Note: the PDK is modified. The flow below ran on IHP SG13G2 with a modified .lib file, in which the cells' delays, pin capacitances and power were randomly rescaled. The results are therefore not those of the original IHP SG13G2. The other PDK files (.lef, .gds, wire RC) are unchanged.

`src/rtl/fir_ctrl_pkg.sv`:
```
// Shared types and default widths for the FIR coefficient sequencer.
// The readback verify feature is enabled by defining FIR_READBACK_VERIFY_EN.
package fir_ctrl_pkg;

  typedef enum logic [2:0] {
    IDLE   = 3'd0,
    LOAD   = 3'd1,
    FLUSH  = 3'd2,
    VERIFY = 3'd3,
    RUN    = 3'd4
  } state_t;

  localparam int DEF_NUM_TAPS = 16;
  localparam int DEF_ADDR_W   = 8;
  localparam int DEF_COEF_W   = 12;
  localparam int DEF_DATA_W   = 12;

  // Index width for a table of n entries, never narrower than one bit.
  function automatic int idx_w(input int n);
    return (n > 1) ? $clog2(n) : 1;
  endfunction

endpackage

```
`src/rtl/fir_seq_counter.sv`:
```
// Clearable, enabled up-counter with terminal-count compare, shared by the
// LOAD, FLUSH and VERIFY phases of the sequencer.
module fir_seq_counter #(
  parameter int W = 8
) (
  input  logic         i_clk,
  input  logic         i_rst,
  input  logic         i_clear,
  input  logic         i_en,
  input  logic [W-1:0] i_last,
  output logic [W-1:0] o_count,
  output logic         o_tc
);

  logic [W-1:0] r_count;

  always_ff @(posedge i_clk) begin
    if (i_rst || i_clear) begin
      r_count <= '0;
    end else if (i_en) begin
      r_count <= r_count + 1'b1;
    end
  end

  assign o_count = r_count;
  assign o_tc    = (r_count == i_last);

endmodule

```
`src/rtl/fir_coeff_sequencer.sv`:
```
// Loads a coefficient stream into the FIR tap RAM, flushes the delay line and
// then gates samples into the FIR. Readback verify: FIR_READBACK_VERIFY_EN.
module fir_coeff_sequencer
  import fir_ctrl_pkg::*;
#(
  parameter int NUM_TAPS = DEF_NUM_TAPS,
  parameter int ADDR_W   = DEF_ADDR_W,
  parameter int COEF_W   = DEF_COEF_W,
  parameter int DATA_W   = DEF_DATA_W
) (
  input  logic              Clk,
  input  logic              Reset,
  input  logic              cfg_start,
  input  logic              coef_valid,
  input  logic [COEF_W-1:0] coef_data,
  output logic              coef_ready,
  input  logic              din_valid,
  input  logic [DATA_W-1:0] din,
  output logic [DATA_W-1:0] fir_din,
  output logic [ADDR_W-1:0] fir_write_address,
  output logic [COEF_W-1:0] fir_write_value,
  output logic              fir_load,
  output logic [ADDR_W-1:0] fir_read_address,
  input  logic [COEF_W-1:0] fir_read_value,
  output logic              busy,
  output logic              run,
  output logic              cfg_done,
  output logic              cfg_err
);

  localparam logic [ADDR_W-1:0] LAST_IDX = ADDR_W'(NUM_TAPS - 1);

  state_t            r_state;
  state_t            w_next;
  logic              w_acc;
  logic              w_clear;
  logic              w_en;
  logic              w_tc;
  logic [ADDR_W-1:0] w_count;
  logic [ADDR_W-1:0] w_last;
  logic              w_start_ok;

  logic              r_load;
  logic [ADDR_W-1:0] r_waddr;
  logic [COEF_W-1:0] r_wval;
  logic [DATA_W-1:0] r_din;
  logic              r_done;

  assign w_acc      = coef_valid && (r_state == LOAD);
  assign w_start_ok = cfg_start && ((r_state == IDLE) || (r_state == RUN));

  always_comb begin
    w_next = r_state;
    case (r_state)
      IDLE:   if (cfg_start) w_next = LOAD;
      LOAD:   if (w_acc && w_tc) w_next = FLUSH;
`ifdef FIR_READBACK_VERIFY_EN
      FLUSH:  if (w_tc) w_next = VERIFY;
      VERIFY: if (w_tc) w_next = RUN;
`else
      FLUSH:  if (w_tc) w_next = RUN;
`endif
      RUN:    if (cfg_start) w_next = LOAD;
      default: w_next = IDLE;
    endcase
  end

  // The counter restarts from zero on every state change.
  assign w_clear = (w_next != r_state);

  always_comb begin
    w_en   = 1'b0;
    w_last = LAST_IDX;
    case (r_state)
      LOAD:   w_en = w_acc;
      FLUSH:  w_en = 1'b1;
`ifdef FIR_READBACK_VERIFY_EN
      VERIFY: begin
        w_en   = 1'b1;
        w_last = ADDR_W'(NUM_TAPS);
      end
`endif
      default: w_en = 1'b0;
    endcase
  end

  fir_seq_counter #(
    .W (ADDR_W)
  ) u_cnt (
    .i_clk   (Clk),
    .i_rst   (Reset),
    .i_clear (w_clear),
    .i_en    (w_en),
    .i_last  (w_last),
    .o_count (w_count),
    .o_tc    (w_tc)
  );

  always_ff @(posedge Clk) begin
    if (Reset) begin
      r_state <= IDLE;
    end else begin
      r_state <= w_next;
    end
  end

  always_ff @(posedge Clk) begin
    if (Reset) begin
      r_load  <= 1'b0;
      r_waddr <= '0;
      r_wval  <= '0;
      r_din   <= '0;
      r_done  <= 1'b0;
    end else begin
      r_load <= w_acc;
      if (w_acc) begin
        r_waddr <= w_count;
        r_wval  <= coef_data;
      end
      r_din  <= ((r_state == RUN) && din_valid) ? din : '0;
      r_done <= (w_next == RUN) && (r_state != RUN);
    end
  end

  assign coef_ready        = (r_state == LOAD);
  assign busy              = (r_state != IDLE) && (r_state != RUN);
  assign run               = (r_state == RUN);
  assign cfg_done          = r_done;
  assign fir_load          = r_load;
  assign fir_write_address = r_waddr;
  assign fir_write_value   = r_wval;
  assign fir_din           = r_din;

`ifdef FIR_READBACK_VERIFY_EN
  localparam int IDX_W = idx_w(NUM_TAPS);

  logic [COEF_W-1:0] r_shadow [NUM_TAPS];
  logic              w_rd_ok;
  logic              r_chk;
  logic [IDX_W-1:0]  r_chk_idx;
  logic              r_err;

  assign w_rd_ok          = (r_state == VERIFY) && (w_count <= LAST_IDX);
  assign fir_read_address = w_rd_ok ? w_count : '0;

  always_ff @(posedge Clk) begin
    if (w_acc) begin
      r_shadow[w_count[IDX_W-1:0]] <= coef_data;
    end
  end

  // Read data returns one cycle after the address, so the compare index is delayed to match.
  always_ff @(posedge Clk) begin
    if (Reset) begin
      r_chk     <= 1'b0;
      r_chk_idx <= '0;
      r_err     <= 1'b0;
    end else begin
      r_chk     <= w_rd_ok;
      r_chk_idx <= w_count[IDX_W-1:0];
      if (w_start_ok) begin
        r_err <= 1'b0;
      end else if (r_chk && (fir_read_value != r_shadow[r_chk_idx])) begin
        r_err <= 1'b1;
      end
    end
  end

  assign cfg_err = r_err;
`else
  logic w_unused_rd;

  assign w_unused_rd      = ^{fir_read_value, w_start_ok};
  assign fir_read_address = '0;
  assign cfg_err          = 1'b0;
`endif

endmodule

```
`config.mk`:
```
export PLATFORM = ihp-sg13g2
export DESIGN_NAME = fir_coeff_sequencer
export DESIGN_NICKNAME = d
export VERILOG_FILES = /design/src/rtl/fir_ctrl_pkg.sv /design/src/rtl/fir_seq_counter.sv /design/src/rtl/fir_coeff_sequencer.sv
export SDC_FILE = /design/constraint.sdc
export NUM_CORES = 1
export LEC_CHECK = 0
export BUFFER_PORTS_ARGS = -buffer_cell sg13g2_buf_2
export CAP_MARGIN = 30
export CORE_ASPECT_RATIO = 1.25
export CORE_MARGIN = 25
export CORE_UTILIZATION = 24
export DETAILED_ROUTE_END_ITERATION = 7
export LIB_FILES = /design/modified/sg13g2_stdcell_typ_1p20V_25C.lib
export PLACE_DENSITY_LB_ADDON = 0.1
export SLEW_MARGIN = 10
export SYNTH_ARGS = -nofsm -noshare
export SYNTH_HDL_FRONTEND = slang
export SYNTH_SLANG_ARGS = --single-unit
export TNS_END_PERCENT = 20
```
`constraint.sdc`:
```
create_clock -name Clk -period 1.3 [get_ports Clk]
set_input_delay 0.13 -clock Clk [delete_from_list [all_inputs] [get_ports Clk]]
set_output_delay 0.13 -clock Clk [all_outputs]
set_load 0.005 [all_outputs]
```
`ihp-sg13g2_excerpts/config.mk`:
```
# From ihp-sg13g2/config.mk (excerpt)
# The design's config.mk overrides what is set with ?=.
export DONT_USE_CELLS += \
sg13g2_lgcp_1 \
sg13g2_sighold \
sg13g2_slgcp_1 \
sg13g2_dfrbp_2
export MIN_ROUTING_LAYER    ?= Metal2
export MAX_ROUTING_LAYER    ?= Metal5
```
`ihp-sg13g2_excerpts/tech.lef`:
```
# From ihp-sg13g2/lef/sg13g2_tech.lef (excerpt)
LAYER Metal2
  TYPE ROUTING ;
  DIRECTION VERTICAL ;
  PITCH 0.48 ;
  WIDTH 0.20 ;
END Metal2
LAYER Metal3
  TYPE ROUTING ;
  DIRECTION HORIZONTAL ;
  PITCH 0.42 ;
  WIDTH 0.20 ;
END Metal3
LAYER Metal4
  TYPE ROUTING ;
  DIRECTION VERTICAL ;
  PITCH 0.48 ;
  WIDTH 0.20 ;
END Metal4
LAYER Metal5
  TYPE ROUTING ;
  DIRECTION HORIZONTAL ;
  PITCH 0.42 ;
  WIDTH 0.20 ;
END Metal5
# From ihp-sg13g2/lef/sg13g2_stdcell.lef (excerpt)
SITE CoreSite
  CLASS CORE ;
  SIZE 0.48 BY 3.78 ;
END CoreSite
```
`ihp-sg13g2_excerpts/setRC.tcl`:
```
# From ihp-sg13g2/setRC.tcl (excerpt)
# Resistance in kohm and capacitance in pF, per um of wire. Final timing uses extracted values instead.
set_layer_rc -layer Metal2 -resistance 2.53519E-03 -capacitance 1.69121E-04
set_layer_rc -layer Metal3 -resistance 1.54329E-03 -capacitance 1.82832E-04
set_layer_rc -layer Metal4 -resistance 6.31424E-04 -capacitance 1.66454E-04
set_layer_rc -layer Metal5 -resistance 6.84051E-04 -capacitance 8.57431E-05
set_wire_rc -signal -resistance 2.07259E-03 -capacitance 1.73072E-04
set_wire_rc -clock -resistance 2.48603E-03 -capacitance 1.44812E-04
```
`ihp-sg13g2_excerpts/modified/cells.lib`:
```
/* modified .lib: these are not the original PDK's values */
/* An excerpt, not the whole library; the values are the modified ones that the flow read. Cells:
   for some kinds of gate, the type with the most total area after synthesis (run 1). It also covers
   part of the worst setup path after layout (run 1). Some of that path's arcs have their delay
   table, with only the index points near the path's slews and loads. Where several tables fit an
   arc's edges, the slowest sets its delay; tables that set no delay on this path are left out.
   Further tables are examples, with their first few index points only. Other cells, attributes and
   tables are omitted. */
/* /design/modified/sg13g2_stdcell_typ_1p20V_25C.lib (modified) */
library (sg13g2_stdcell_typ_1p20V_25C) {
  delay_model : table_lookup;
  capacitive_load_unit (1,pf);
  leakage_power_unit : "1pW";
  time_unit : "1ns";
  voltage_unit : "1V";
  input_threshold_pct_fall : 50;
  input_threshold_pct_rise : 50;
  nom_voltage : 1.2;
  output_threshold_pct_fall : 50;
  output_threshold_pct_rise : 50;
  slew_lower_threshold_pct_fall : 20;
  slew_lower_threshold_pct_rise : 20;
  slew_upper_threshold_pct_fall : 80;
  slew_upper_threshold_pct_rise : 80;
  power_lut_template (POWER_7x7ds1) {
    variable_1 : input_transition_time;
    variable_2 : total_output_net_capacitance;
  }
  lu_table_template (TIMING_DELAY_7x7ds1) {
    variable_1 : input_net_transition;
    variable_2 : total_output_net_capacitance;
  }
  power_lut_template (passive_POWER_7x1ds1) {
    variable_1 : input_transition_time;
  }
  cell (sg13g2_a21oi_1) {
    area : 9.072;
    cell_leakage_power : 199.19;
    pin (Y) {
      direction : "output";
      function : "!((A1*A2)+B1)";
      internal_power () {
        related_pin : "B1";
        rise_power (POWER_7x7ds1) {
          index_1 ("0.0186, 0.0966, 0.174");
          index_2 ("0.001, 0.0234, 0.039");
          values ( \
            "0.00185202, 0.00222153, 0.00218744", \
            "0.00180293, 0.00201601, 0.00205567", \
            "0.0019301, 0.00195279, 0.00200193" \
          );
        }
      }
    }
    pin (A1) {
      direction : "input";
      capacitance : 0.00370712;
      rise_capacitance : 0.00367268;
      fall_capacitance : 0.00374156;
    }
    pin (A2) {
      direction : "input";
      capacitance : 0.00375087;
      rise_capacitance : 0.00380786;
      fall_capacitance : 0.00369389;
    }
    pin (B1) {
      direction : "input";
      capacitance : 0.0035403;
      rise_capacitance : 0.00362702;
      fall_capacitance : 0.00345358;
    }
  }
  cell (sg13g2_a221oi_1) {
    area : 14.5152;
    pin (Y) {
      direction : "output";
      function : "!((A1*A2)+(B1*B2)+C1)";
      timing () {
        related_pin : "B1";
        timing_sense : negative_unate;
        timing_type : combinational;
        when : "(A1 * !A2 * B2 * !C1)";
        cell_rise (TIMING_DELAY_7x7ds1) {
          index_1 ("0.0186, 0.0966");
          index_2 ("0.001, 0.0234");
          values ( \
            "0.136473, 0.423612", \
            "0.17461, 0.466108" \
          );
        }
      }
    }
    pin (A1) {
      direction : "input";
      capacitance : 0.00364886;
      rise_capacitance : 0.00361774;
      fall_capacitance : 0.00367998;
    }
    pin (A2) {
      direction : "input";
      capacitance : 0.00369304;
      rise_capacitance : 0.00375243;
      fall_capacitance : 0.00363365;
    }
    pin (B1) {
      direction : "input";
      capacitance : 0.00359717;
      rise_capacitance : 0.00358694;
      fall_capacitance : 0.00360741;
    }
    pin (B2) {
      direction : "input";
      capacitance : 0.00371533;
      rise_capacitance : 0.00379486;
      fall_capacitance : 0.00363581;
    }
    pin (C1) {
      direction : "input";
      capacitance : 0.00351276;
      rise_capacitance : 0.00360805;
      fall_capacitance : 0.00341747;
    }
  }
  cell (sg13g2_and2_1) {
    area : 9.072;
    cell_leakage_power : 275.22;
    pin (X) {
      direction : "output";
      function : "(A*B)";
      timing () {
        related_pin : "A";
        timing_sense : positive_unate;
        timing_type : combinational;
        cell_rise (TIMING_DELAY_7x7ds1) {
          index_1 ("0.0186, 0.0966");
          index_2 ("0.001, 0.0234, 0.039");
          values ( \
            "0.0543639, 0.110767, 0.146604", \
            "0.0807595, 0.137961, 0.173735" \
          );
        }
      }
    }
    pin (A) {
      direction : "input";
      capacitance : 0.00246628;
      rise_capacitance : 0.00246804;
      fall_capacitance : 0.00246452;
    }
    pin (B) {
      direction : "input";
      capacitance : 0.00246004;
      rise_capacitance : 0.00251181;
      fall_capacitance : 0.00240826;
    }
  }
  cell (sg13g2_buf_1) {
    area : 7.2576;
    cell_leakage_power : 219.531;
    pin (X) {
      direction : "output";
      function : "A";
    }
    pin (A) {
      direction : "input";
      capacitance : 0.00294241;
      rise_capacitance : 0.00298055;
      fall_capacitance : 0.00290427;
    }
  }
  cell (sg13g2_buf_8) {
    area : 23.5872;
    pin (X) {
      direction : "output";
      function : "A";
      timing () {
        related_pin : "A";
        timing_sense : positive_unate;
        timing_type : combinational;
        cell_rise (TIMING_DELAY_7x7ds1) {
          index_1 ("0.174, 0.3294, 0.6408");
          index_2 ("0.001, 0.1872");
          values ( \
            "0.128921, 0.211739", \
            "0.16769, 0.255373", \
            "0.221144, 0.319242" \
          );
        }
      }
    }
    pin (A) {
      direction : "input";
      capacitance : 0.0111355;
      rise_capacitance : 0.0113215;
      fall_capacitance : 0.0109495;
    }
  }
  cell (sg13g2_dfrbpq_1) {
    area : 48.9888;
    cell_leakage_power : 791.3;
    pin (Q) {
      direction : "output";
      function : "IQ";
    }
    pin (CLK) {
      direction : "input";
      capacitance : 0.00299125;
      rise_capacitance : 0.0032069;
      fall_capacitance : 0.00273967;
      internal_power () {
        rise_power (passive_POWER_7x1ds1) {
          index_1 ("0.0186, 0.0966");
          values ( \
            "0.0124829, 0.0120464" \
          );
        }
      }
    }
    pin (D) {
      direction : "input";
      capacitance : 0.00153319;
      rise_capacitance : 0.00152229;
      fall_capacitance : 0.0015441;
    }
    pin (RESET_B) {
      direction : "input";
      capacitance : 0.00549359;
      rise_capacitance : 0.00550432;
      fall_capacitance : 0.00548465;
    }
    ff (IQ,IQN) {
      clear : "RESET_B'";
      clocked_on : "CLK";
      next_state : "D";
    }
  }
  cell (sg13g2_dfrbpq_2) {
    area : 50.8032;
    pin (Q) {
      direction : "output";
      function : "IQ";
      timing () {
        related_pin : "CLK";
        timing_sense : non_unate;
        timing_type : rising_edge;
        cell_fall (TIMING_DELAY_7x7ds1) {
          index_1 ("0.0186, 0.0966");
          index_2 ("0.001, 0.0468");
          values ( \
            "0.145113, 0.199377", \
            "0.177805, 0.232006" \
          );
        }
      }
    }
    pin (CLK) {
      direction : "input";
      capacitance : 0.00300138;
      rise_capacitance : 0.0032174;
      fall_capacitance : 0.00274937;
    }
    pin (D) {
      direction : "input";
      capacitance : 0.00153714;
      rise_capacitance : 0.0015264;
      fall_capacitance : 0.0015479;
    }
    pin (RESET_B) {
      direction : "input";
      capacitance : 0.00554118;
      rise_capacitance : 0.00555237;
      fall_capacitance : 0.00553186;
    }
    ff (IQ,IQN) {
      clear : "RESET_B'";
      clocked_on : "CLK";
      next_state : "D";
    }
  }
  cell (sg13g2_inv_1) {
    area : 5.4432;
    cell_leakage_power : 107.735;
    pin (Y) {
      direction : "output";
      function : "!(A)";
      timing () {
        related_pin : "A";
        timing_sense : negative_unate;
        timing_type : combinational;
        cell_rise (TIMING_DELAY_7x7ds1) {
          index_1 ("0.0186, 0.0966");
          index_2 ("0.001, 0.0234");
          values ( \
            "0.0234438, 0.0967825", \
            "0.0454101, 0.145212" \
          );
        }
      }
    }
    pin (A) {
      direction : "input";
      capacitance : 0.00372769;
      rise_capacitance : 0.00379496;
      fall_capacitance : 0.00366042;
    }
  }
  cell (sg13g2_mux2_1) {
    area : 18.144;
    cell_leakage_power : 354.728;
    pin (X) {
      direction : "output";
      function : "(!S*A0)+(S*A1)";
      timing () {
        related_pin : "A0";
        timing_sense : positive_unate;
        timing_type : combinational;
        cell_rise (TIMING_DELAY_7x7ds1) {
          index_1 ("0.0186, 0.0966");
          index_2 ("0.001, 0.0234");
          values ( \
            "0.0894269, 0.169364", \
            "0.129626, 0.209939" \
          );
        }
      }
    }
    pin (A0) {
      direction : "input";
      capacitance : 0.00358691;
      rise_capacitance : 0.00364168;
      fall_capacitance : 0.00353212;
    }
    pin (A1) {
      direction : "input";
      capacitance : 0.00372115;
      rise_capacitance : 0.0037757;
      fall_capacitance : 0.00366659;
    }
    pin (S) {
      direction : "input";
      capacitance : 0.0065149;
      rise_capacitance : 0.0065746;
      fall_capacitance : 0.0064552;
    }
  }
  cell (sg13g2_nand2_1) {
    area : 7.2576;
    cell_leakage_power : 121.056;
    pin (Y) {
      direction : "output";
      function : "!(A*B)";
      timing () {
        related_pin : "A";
        timing_sense : negative_unate;
        timing_type : combinational;
        cell_rise (TIMING_DELAY_7x7ds1) {
          index_1 ("0.0186, 0.0966");
          index_2 ("0.001, 0.0234, 0.039");
          values ( \
            "0.0199918, 0.0764371, 0.114484", \
            "0.0384609, 0.113971, 0.153376" \
          );
        }
      }
      internal_power () {
        related_pin : "B";
        rise_power (POWER_7x7ds1) {
          index_1 ("0.0186, 0.0966, 0.174");
          index_2 ("0.001, 0.0234");
          values ( \
            "0.00257032, 0.00276473", \
            "0.00236931, 0.00258536", \
            "0.0025226, 0.0025041" \
          );
        }
      }
    }
    pin (A) {
      direction : "input";
      capacitance : 0.00294365;
      rise_capacitance : 0.00298619;
      fall_capacitance : 0.0029011;
    }
    pin (B) {
      direction : "input";
      capacitance : 0.00303768;
      rise_capacitance : 0.00315795;
      fall_capacitance : 0.0029174;
    }
  }
  cell (sg13g2_nor2b_2) {
    area : 12.7008;
    cell_leakage_power : 411.778;
    pin (Y) {
      direction : "output";
      function : "!(A+!B_N)";
      timing () {
        related_pin : "B_N";
        timing_sense : positive_unate;
        timing_type : combinational;
        cell_fall (TIMING_DELAY_7x7ds1) {
          index_1 ("0.0186, 0.0966");
          index_2 ("0.001, 0.0468");
          values ( \
            "0.102973, 0.190772", \
            "0.157055, 0.246397" \
          );
        }
      }
    }
    pin (A) {
      direction : "input";
      capacitance : 0.00623882;
      rise_capacitance : 0.00641078;
      fall_capacitance : 0.00606686;
    }
    pin (B_N) {
      direction : "input";
      capacitance : 0.00294852;
      rise_capacitance : 0.00299752;
      fall_capacitance : 0.00289951;
    }
  }
  cell (sg13g2_o21ai_1) {
    area : 9.072;
    cell_leakage_power : 303.936;
    pin (Y) {
      direction : "output";
      function : "!((A1+A2)*B1)";
      timing () {
        related_pin : "A1";
        timing_sense : negative_unate;
        timing_type : combinational;
        cell_fall (TIMING_DELAY_7x7ds1) {
          index_1 ("0.0186, 0.0966, 0.174");
          index_2 ("0.001, 0.0234, 0.039");
          values ( \
            "0.050977, 0.155522, 0.226706", \
            "0.0805334, 0.194211, 0.265909", \
            "0.0988746, 0.226928, 0.301458" \
          );
        }
      }
    }
    pin (A1) {
      direction : "input";
      capacitance : 0.00370871;
      rise_capacitance : 0.0038106;
      fall_capacitance : 0.00360681;
    }
    pin (A2) {
      direction : "input";
      capacitance : 0.00367466;
      rise_capacitance : 0.00388029;
      fall_capacitance : 0.00346903;
    }
    pin (B1) {
      direction : "input";
      capacitance : 0.00353059;
      rise_capacitance : 0.00362958;
      fall_capacitance : 0.0034316;
    }
  }
  cell (sg13g2_or3_1) {
    area : 12.7008;
    cell_leakage_power : 184.104;
    pin (X) {
      direction : "output";
      function : "(A+B+C)";
      timing () {
        related_pin : "A";
        timing_sense : positive_unate;
        timing_type : combinational;
        cell_rise (TIMING_DELAY_7x7ds1) {
          index_1 ("0.0186, 0.0966, 0.174");
          index_2 ("0.001, 0.0234");
          values ( \
            "0.0535818, 0.109724", \
            "0.0875169, 0.143986", \
            "0.110588, 0.167964" \
          );
        }
      }
    }
    pin (A) {
      direction : "input";
      capacitance : 0.00272394;
      rise_capacitance : 0.00273505;
      fall_capacitance : 0.00271284;
    }
    pin (B) {
      direction : "input";
      capacitance : 0.00265401;
      rise_capacitance : 0.0026926;
      fall_capacitance : 0.00261542;
    }
    pin (C) {
      direction : "input";
      capacitance : 0.00252323;
      rise_capacitance : 0.00262436;
      fall_capacitance : 0.00242212;
    }
  }
  cell (sg13g2_tiehi) {
    area : 7.2576;
    cell_leakage_power : 105.68;
    pin (L_HI) {
      direction : "output";
      function : "1";
    }
  }
}
```
Results with the modified .lib:
; Word level (Yosys, flattened, before mapping)
; Cells that the tools add are included.
[word_totals]
ff_bits = 45
latchBits = 0
ramBits = 0
mem_bits_ro = 0
in_bits = 41
output_inout_bits = 46
wordCells = 31
n_memories = 0
[op_classes]
add_sub_neg = 1
mul = 0
div_mod_pow = 0
magnitude_cmp = 0
n_eq_ne = 7
shifts = 0
muxes = 5
n_bitwise = 1
reduce_logical = 10
[op_table]
columns = op, count
row1 = 3-bit 2-to-1 mux, 3
row2 = 3-bit case mux with 3 select lines, 1
row3 = "8-bit by 1-bit adder with 8-bit output, second input constant", 1
row4 = "8-bit by 4-bit equality test with 1-bit output, second input constant", 1
row5 = "3-bit equality test, second input constant", 2
row6 = 1-bit logical AND, 5
row7 = 2-bit OR reduction, 2
row8 = "3-bit by 1-bit equality test with 1-bit output, second input constant", 1
row9 = "3-bit by 2-bit equality test with 1-bit output, second input constant", 1
row10 = 3-bit zero test, 1
row11 = 3-bit != test, 1
row12 = "3-bit != test, second input constant", 1
row13 = 3-bit nonzero test, 1
row14 = 1-bit case mux with 2 select lines, 1
row15 = 1-bit logical OR, 1
row16 = 1-bit NOT, 1

; Longest topological paths before layout
; Gate-level depths: netlist (run 1).
[depth]
word_depth = 7
depth_mapped = 5
mapped_depth_nobuf = 4

; By module
; A second synthesis (run 1) with hierarchy kept.
[hier_totals]
cells_unflattened = 211
hier_area_um2 = 3986.2
[by_module_without_submodules]
columns = module, instances, cells_each, area_per_inst_um2, seq_area_each_um2
row1 = fir_coeff_sequencer, 1, 159, 3108.0, 1812.6
row2 = fir_seq_counter, 1, 52, 878.2, 391.9

; Worst setup path before layout (run 1)
; Ideal clock, no wire load.
[synth_timing]
path_kind = flip-flop to flip-flop
startpoint = reg r_state[1]
endpoint = reg u_cnt.r_count[4] (netlist: u_cnt.o_count[4])
setup_time_ns = 0.133
arrival_ns = 1.083
required_ns = 1.167
path_slack_ns = 0.084
path_stages_with_launch = 6
n_path_buf = 1
path_cell_list = dfrbpq_1 -> nor2b_2 -> a22oi_1 -> buf_2 -> or3_1 -> a221oi_1
[synth_via]
elab_chain_len = 7
[synth_lines]
columns = element, line
row1 = from (decl), fir_coeff_sequencer.sv:33  ; state_t r_state;
row2 = from (signal assigned), fir_coeff_sequencer.sv:103  ; r_state <= w_next;
row3 = 3-bit by 1-bit equality test with 1-bit output, "fir_coeff_sequencer.sv:49, fir_coeff_sequencer.sv:54, fir_coeff_sequencer.sv:74"
row4 = 1-bit logical AND, fir_coeff_sequencer.sv:49  ; assign w_acc = coef_valid && (r_state == LOAD);
row5 = 1-bit logical AND, fir_coeff_sequencer.sv:56  ; LOAD: if (w_acc && w_tc) w_next = FLUSH;
row6 = 3-bit 2-to-1 mux, fir_coeff_sequencer.sv:56
row7 = 3-bit case mux with 3 select lines, fir_coeff_sequencer.sv:54  ; case (r_state)
row8 = 3-bit != test, fir_coeff_sequencer.sv:69  ; assign w_clear = (w_next != r_state);
row9 = 1-bit logical OR, fir_seq_counter.sv:18  ; if (i_rst || i_clear) begin
row10 = to (signal assigned), fir_seq_counter.sv:21  ; r_count <= r_count + 1'b1;
row11 = to (decl), fir_seq_counter.sv:15  ; logic [W-1:0] r_count;
; Several ways; a longest one is shown, not always the timed one.
; A chain may end at the register's enable or synchronous reset.

; Final worst setup path (run 1)
[layout_timing]
startpoint = reg r_state[0]
endpoint = reg u_cnt.r_count[6] (netlist: u_cnt.o_count[6])
; The elaborated chain is that of the path after synthesis.

; The excerpt's cells in the synthesized netlist (run 1)
[synth_cells_by_type]
columns = cell_type, count, total_area_um2
row1 = dfrbpq_1, 45, 2204.5
row2 = nand2_1, 48, 348.4
row3 = a21oi_1, 23, 208.7
row4 = buf_1, 19, 137.9
row5 = and2_1, 13, 117.9
row6 = a221oi_1, 8, 116.1
row7 = or3_1, 8, 101.6
row8 = o21ai_1, 8, 72.6
row9 = nor2b_2, 3, 38.1
row10 = inv_1, 5, 27.2
row11 = mux2_1, 1, 18.1
row12 = tiehi, 1, 7.3
row13 = other types (11), 24, 228.6
row14 = all cells, 206, 3626.9

; Slew, load and delay along the final worst setup path (run 1)
; Extracted parasitics: loads include the wires, and delays are computed at the effective capacitance, not at the whole load.
[layout_path_start]
path_kind = flip-flop to flip-flop
launch_clk_at_ns = 0.2704
[layout_path_arcs]
columns = cell_type, arc, edges, wire_delay_in_ns, input_slew_ns, fanout, output_load_pF, arc_delay_ns
row1 = dfrbpq_2, CLK -> Q, rise -> fall, 0.0000, 0.0555, 6, 0.0294, 0.1938
row2 = nor2b_2, B_N -> Y, fall -> fall, 0.0008, 0.0502, 2, 0.0085, 0.1393
row3 = a22oi_1, B1 -> Y, fall -> rise, 0.0001, 0.0457, 1, 0.0124, 0.1942
row4 = buf_8, A -> X, rise -> rise, 0.0001, 0.1988, 6, 0.0488, 0.1561
row5 = buf_1, A -> X, rise -> rise, 0.0004, 0.0473, 2, 0.0088, 0.0926
row6 = buf_1, A -> X, rise -> rise, 0.0001, 0.0493, 1, 0.0056, 0.0833
row7 = o21ai_1, A1 -> Y, rise -> fall, 0.0000, 0.0361, 1, 0.0043, 0.0735
row8 = a221oi_1, B1 -> Y, fall -> rise, 0.0000, 0.0548, 1, 0.0033, 0.1834
[layout_capture]
arrival_ns = 1.3882
required_ns = 1.4361
path_slack_ns = 0.0479

Results with the modified .lib:
==> results.toml, run 1 <==
[sta]
whs_ns = 0.04992
rsz0062_at_grt = "yes"
relSlewSlack = 0.8884
min_period_over_period = 0.9632
drv_fanout = 0
drv_slew = 0
period_minus_slack_ns = 1.252
fin_setup_tns_ns = 0
worstMarginPinSlew_ns = 0.2799
fin_ws_ns = 0.04787
finalSetupViolations = 0
hold_viol = 0
fin_skew_ns = 0.004906
max_freq_mhz = 798.6

[final_layout]
diodes = 0
area_growth_pct = 39.67
utilization = 0.3499
fillers = 977
nets = 392
final_layout_size_suffix_gt1_frac = 0.2557
finalNonFillerCells = 352
fin_area_um2 = 5066

[clock_tree]
clk_pin_slew_ns = 0.06
clock_latency_ns = 0.27
clockBufferDepth = 2
cts_buffers = 9
htreeDepth = 3
cts_sinks = 45
cts-root-buf = "buf_4"
cts_tree = "built"

[floorplanning]
die_h_um = 187.4
coreArea_um2 = 14480
taps = 0
num_io_pins = 87
start_util = 0.2505
die_x_um = 160.0
placementRows = 35
die-area_um2 = 29980

[yosys]
synth.distinct_cells = 23
syn_inst = 206
synth_area_um2 = 3627
synth_common_cells = "48 x nand2_1, 45 x dfrbpq_1, 23 x a21oi_1"
ys_warn_count = 1
ys_ff_latch = 45
seq_area_frac_synth = 0.6078
synthFlopType = "dfrbpq_1"
yosysTopAreaCell = "dfrbpq_1"
synthTopCellsByArea = "dfrbpq_1 61%, nand2_1 9.6%, a21oi_1 5.8%"
syn_area_per_cell_um2 = 17.61
yosysMostFrequentCell = "nand2_1"
synth_top_cell_area_share = 0.6078

[place]
pre_cts_ws_ns = 0.01488
gp_congestion = 0.5406
placement.io_buffers = 65
placed_area_um2 = 4645
placedCellCount = 324
dpl.hpwl_mm = 6.537

[drt]
routed_wl_mm = 8.447
vias = 1691
postRouteAntennaNets = 0
drt-wirelength-per-cell_um = 24.00
dr.pass1.iters = 4
routed_via_density = 4.804
drt_iter0_markers = 54
drc = 0

[setup_path]
cp_top_family = "compound AO/OA/AOI/OAI gates"
worst_r2r_path_depth = 7
critPathBufInv = 3
startpoint = "r_state[0]$_SDFF_PP0_"
crit_arrival_ns = 1.39
crit_chain = "nor2b_2 > a22oi_1 > buf_8 > buf_1 > buf_1 > o21ai_1 > a221oi_1"
worstReg2RegStart = "r_state[0]$_SDFF_PP0_"
critPathSlowestCell = "dfrbpq_2"
cp_common_cell = "buf_1"
start_kind = "flip-flop"
cp.required_ns = 1.44
path_class = "reg2reg"
rrSetupSlack_ns = 0.05
cp-end-kind = "flip-flop"
crit_fanout = 6
cpPeakStageDelay_ns = 0.19
rr_endpoint = "u_cnt.o_count[6]$_SDFFE_PP0P_"

[global_route]
grt_pass1_vias = 1856
grt_pass1_wl_mm = 12.83
grt_antenna_before_repair = 0
gr-total-overflow = 0
grt_max_degree = 9
grt.total_usage = 0.03906

[pwr]
leakage_nw = 1096
power.density_nw_per_um2 = 596.1
ir_drop_v = 0.006082
total_power_mw = 3.020

[min_path]
hp-start = "coef_data[11]"
hold_path_end = "fir_write_value[11]$_SDFFE_PP0P_"
min_path_type = "in2reg"
holdPathStages = 3

[job]
drv_cap = 0

[outcome]
status = "finished, final reports clean"
-- kinds of logic after synthesis --
group | count (synthesis) | synth area share
AO/OA/AOI/OAI | 41 | 0.1160
flip-flops | 45 | 0.6078
buffers and inverters | 25 | 0.04802
other | 2 | 0.004002
multiplexers | 1 | 0.005003
AND/OR/NAND/NOR | 92 | 0.2191
-- worst min-delay path, cell delays in order --
cell and delay (ns):
buf_2 0.06, nand2_1 0.03, a21oi_1 0.06
-- worst max path at each step --
stage / to / slack [ns] / cells past startpoint
after global routing: u_cnt.o_count[3]$_SDFFE_PP0P_ / -0.007 / 6
after floorplan: u_cnt.o_count[4]$_SDFFE_PP0P_ / 0.08 / 5
after detailed placement: u_cnt.o_count[3]$_SDFFE_PP0P_ / 0.01 / 6
after CTS: u_cnt.o_count[3]$_SDFFE_PP0P_ / 0.002 / 6
after global placement: u_cnt.o_count[3]$_SDFFE_PP0P_ / 0.005 / 6
final: u_cnt.o_count[6]$_SDFFE_PP0P_ / 0.05 / 7
-- area by class of cell --
| type | instances | area [um^2] | share of cell area |
|---|---|---|---|
| Multi-Input combinational cell | 134 | 1252 | 0.2471 |
| Tie cell | 54 | 391.9 | 0.07736 |
| Timing Repair Buffer | 102 | 1027 | 0.2027 |
| Clock buffer | 12 | 152.4 | 0.03009 |
| Inverter | 5 | 32.66 | 0.006447 |
| Sequential cell | 45 | 2210 | 0.4362 |
-- per-layer routing --
layer / wire, um / global-route usage / part of all wire / vias up
Metal4: 55 / 0 / 0.0065 / 0
Metal5: 0 / 0 / 0 / -
Metal3: 3707 / 0.06397 / 0.44 / 19
Metal2: 4684 / 0.09550 / 0.55 / 709
Metal1: - / - / - / 963
-- sequential cells by signal, summed over array words and instances, names as in the netlist --
name / cells
fir_load: 1
fir_write_value: 12
cfg_done: 1
r_state: 3
fir_din: 12
u_cnt.o_count: 8
fir_write_address: 8
-- power by group --
group	total, mW	switching [mW]	internal, mW
sequential	2.14	0.00834	2.13
combinational	0.202	0.0994	0.102
clock	0.677	0.345	0.331
total	3.02	0.453	2.57
-- what timing repair did --
action,CTS,global route
hold endpoints to repair,12,0
pin swaps,1,2
hold buffers,12,0
endpoints found under the setup margin,1,33
cloned,0,0
setup buffers,1,3
gates resized for setup,0,9
-- layout by cell type, fill, tap and decap left out, types with 2 or more instances in the layout --
| cell | netlist | layout |
|---|---|---|
| nand2b_1 | 3 | 3 |
| buf_2 | 1 | 67 |
| buf_8 | 0 | 3 |
| o21ai_1 | 8 | 8 |
| a21oi_1 | 23 | 23 |
| tielo | 1 | 9 |
| nor2b_2 | 3 | 3 |
| nand2_1 | 48 | 47 |
| or2_1 | 2 | 2 |
| nor4_1 | 3 | 2 |
| tiehi | 1 | 45 |
| dfrbpq_1 | 45 | 42 |
| nor2_1 | 5 | 4 |
| and2_1 | 13 | 13 |
| or3_1 | 8 | 8 |
| nand3_1 | 3 | 3 |
| buf_4 | 0 | 10 |
| buf_1 | 19 | 22 |
| dlygate4sd3_1 | 0 | 12 |
| inv_1 | 5 | 4 |
| a221oi_1 | 8 | 8 |
| nand4_1 | 3 | 3 |
| dfrbpq_2 | 0 | 3 |
Note: power is estimated with default switching activity, not from simulation.
==> inputs of run 2 (changes only) <==
--- a/config.mk
+++ b/config.mk
@@ -13,6 +13,7 @@
 export DETAILED_ROUTE_END_ITERATION = 7
 export LIB_FILES = /design/modified/sg13g2_stdcell_typ_1p20V_25C.lib
 export PLACE_DENSITY_LB_ADDON = 0.1
+export RECOVER_POWER = 100
 export SLEW_MARGIN = 10
 export SYNTH_ARGS = -nofsm -noshare
 export SYNTH_HDL_FRONTEND = slang
Results with the modified .lib:
==> run 2 against run 1 <==
Against the previous run:
- via count fell by 1.7%
- non-clock buffer count did not move
- sequential power barely moved
- power fell by 0.20%
- critical path type unchanged
- critical path depth did not move
- core utilization fell by 0.50 points
- highest routed layer unchanged
==> results.toml, run 2 (synthesized netlist as in run 1, its figures left out) <==
[outcome]
status = "finished, final reports clean"

[clock_tree]
clock_latency_ns = 0.27
clk_pin_slew_ns = 0.05
cts_tree = "built"
cts-root-buf = "buf_4"
cts_sinks = 45
clockBufferDepth = 2
htreeDepth = 3
cts_buffers = 9

[drt]
dr.pass1.iters = 3
routed_via_density = 4.722
routed_wl_mm = 8.385
drt_iter0_markers = 46
drc = 0
postRouteAntennaNets = 0
vias = 1662
drt-wirelength-per-cell_um = 23.82

[setup_path]
cp-end-kind = "flip-flop"
start_kind = "flip-flop"
rrSetupSlack_ns = 0.06
rr_endpoint = "u_cnt.o_count[6]$_SDFFE_PP0P_"
worstReg2RegStart = "r_state[0]$_SDFF_PP0_"
crit_fanout = 6
worst_r2r_path_depth = 7
crit_arrival_ns = 1.38
path_class = "reg2reg"
cp.required_ns = 1.44

[job]
drv_cap = 0

[final_layout]
area_growth_pct = 37.67
fillers = 992
final_common_cell = "buf_1"
final_layout_size_suffix_gt1_frac = 0.1563
multi_input_area_um2 = 1241
fin_area_um2 = 4993
finalNonFillerCells = 352
nets = 392
seq_area_um2 = 2210
diodes = 0
layout_common_cells = "56 x buf_1, 47 x nand2_1, 45 x tiehi, 42 x dfrbpq_1, 33 x buf_2"

[pwr]
total_power_mw = 3.014
leakage_nw = 1096
ir_drop_v = 0.006082
power.density_nw_per_um2 = 603.6

[sta]
hold_viol = 0
rsz0062_at_grt = "yes"
min_period_over_period = 0.9548
max_freq_mhz = 805.6
finalSetupViolations = 0
fin_skew_ns = 0.004341
worstMarginPinSlew_ns = 0.3095
whs_ns = 0.05082
period_minus_slack_ns = 1.241
drv_slew = 0
fin_ws_ns = 0.05872
drv_fanout = 0
relSlewSlack = 0.8766

[global_route]
grt_pass1_wl_mm = 12.83
grtUsagemetal2 = 0.09550
grt_pass1_vias = 1856
grt-busiest-layer = "Metal2"
grt_antenna_before_repair = 0
gr-total-overflow = 0
grt.total_usage = 0.03906
grt_max_degree = 9
grt_use_metal4 = 0
gr-usage-metal3 = 0.06397

[place]
pre_cts_ws_ns = 0.01488
placed_area_um2 = 4645
placement.io_buffers = 65
gp_congestion = 0.5406
dpl.hpwl_mm = 6.537
placedCellCount = 324

[floorplanning]
die-area_um2 = 29980
num_io_pins = 87
die_x_um = 160.0
die_h_um = 187.4
coreArea_um2 = 14480
taps = 0
start_util = 0.2505
placementRows = 35

[min_path]
min_path_type = "in2reg"
holdPathStages = 3
hp-start = "coef_data[11]"
hold_path_end = "fir_write_value[11]$_SDFFE_PP0P_"
## run 2: cell type report
class | instances | area share
multi-input combinational | 134 | 0.2485
timing repair buffer | 102 | 0.1933
inverter | 5 | 0.006541
clock buffer | 12 | 0.03052
tie | 54 | 0.07849
sequential | 45 | 0.4426
## run 2: power breakdown
group / switching, mW / total (mW) / internal [mW]
Clock: 0.344 / 0.675 / 0.331
Combinational: 0.0989 / 0.198 / 0.0988
Sequential: 0.00794 / 2.14 / 2.13
Total: 0.450 / 3.01 / 2.56
## run 2: how the worst max path moves through the flow
stage | start | to | slack, ns | cells after the start
floorplan | r_state[1]$_SDFF_PP0_ | u_cnt.o_count[4]$_SDFFE_PP0P_ | 0.08 | 5
global placement | r_state[0]$_SDFF_PP0_ | u_cnt.o_count[3]$_SDFFE_PP0P_ | 0.005 | 6
detailed placement | r_state[0]$_SDFF_PP0_ | u_cnt.o_count[3]$_SDFFE_PP0P_ | 0.01 | 6
CTS | r_state[2]$_SDFF_PP0_ | u_cnt.o_count[3]$_SDFFE_PP0P_ | 0.002 | 6
global route | r_state[0]$_SDFF_PP0_ | u_cnt.o_count[3]$_SDFFE_PP0P_ | -0.007 | 6
finish | r_state[0]$_SDFF_PP0_ | u_cnt.o_count[6]$_SDFFE_PP0P_ | 0.06 | 7
## run 2: what timing repair did
item / 4_1_cts / 5_1_grt
endpoints found under the hold margin: 12 / 0
gates resized for setup: 0 / 9
pin swaps: 1 / 2
gates cloned: 0 / 0
setup endpoints to repair: 1 / 33
hold buffers: 12 / 0
setup buffers: 1 / 3
## run 2: metrics by stage
| stage | TNS [ns] | utilization |
|---|---|---|
| 2_1_floorplan | 0 | - |
| 3_3_place_gp | 0 | 0.3208 |
| 3_5_place_dp | 0 | 0.3208 |
| 4_1_cts | 0 | 0.3454 |
| 5_1_grt | -0.007041 | 0.3449 |
| 6_report | 0 | 0.3449 |
## run 2: worst max-delay path, cell delays in order, from the launching register on
cell	delay, ns
dfrbpq_2	0.19
nor2b_2	0.14
a22oi_1	0.19
buf_8	0.15
buf_1	0.09
buf_1	0.08
o21ai_1	0.07
a221oi_1	0.18
## run 2: per-layer routing
layer / up-vias / share of wire / wire length, um
Metal1: 962 / - / -
Metal2: 686 / 0.56 / 4678
Metal3: 14 / 0.44 / 3673
Metal4: 0 / 0.0039 / 33
Metal5: - / 0 / 0
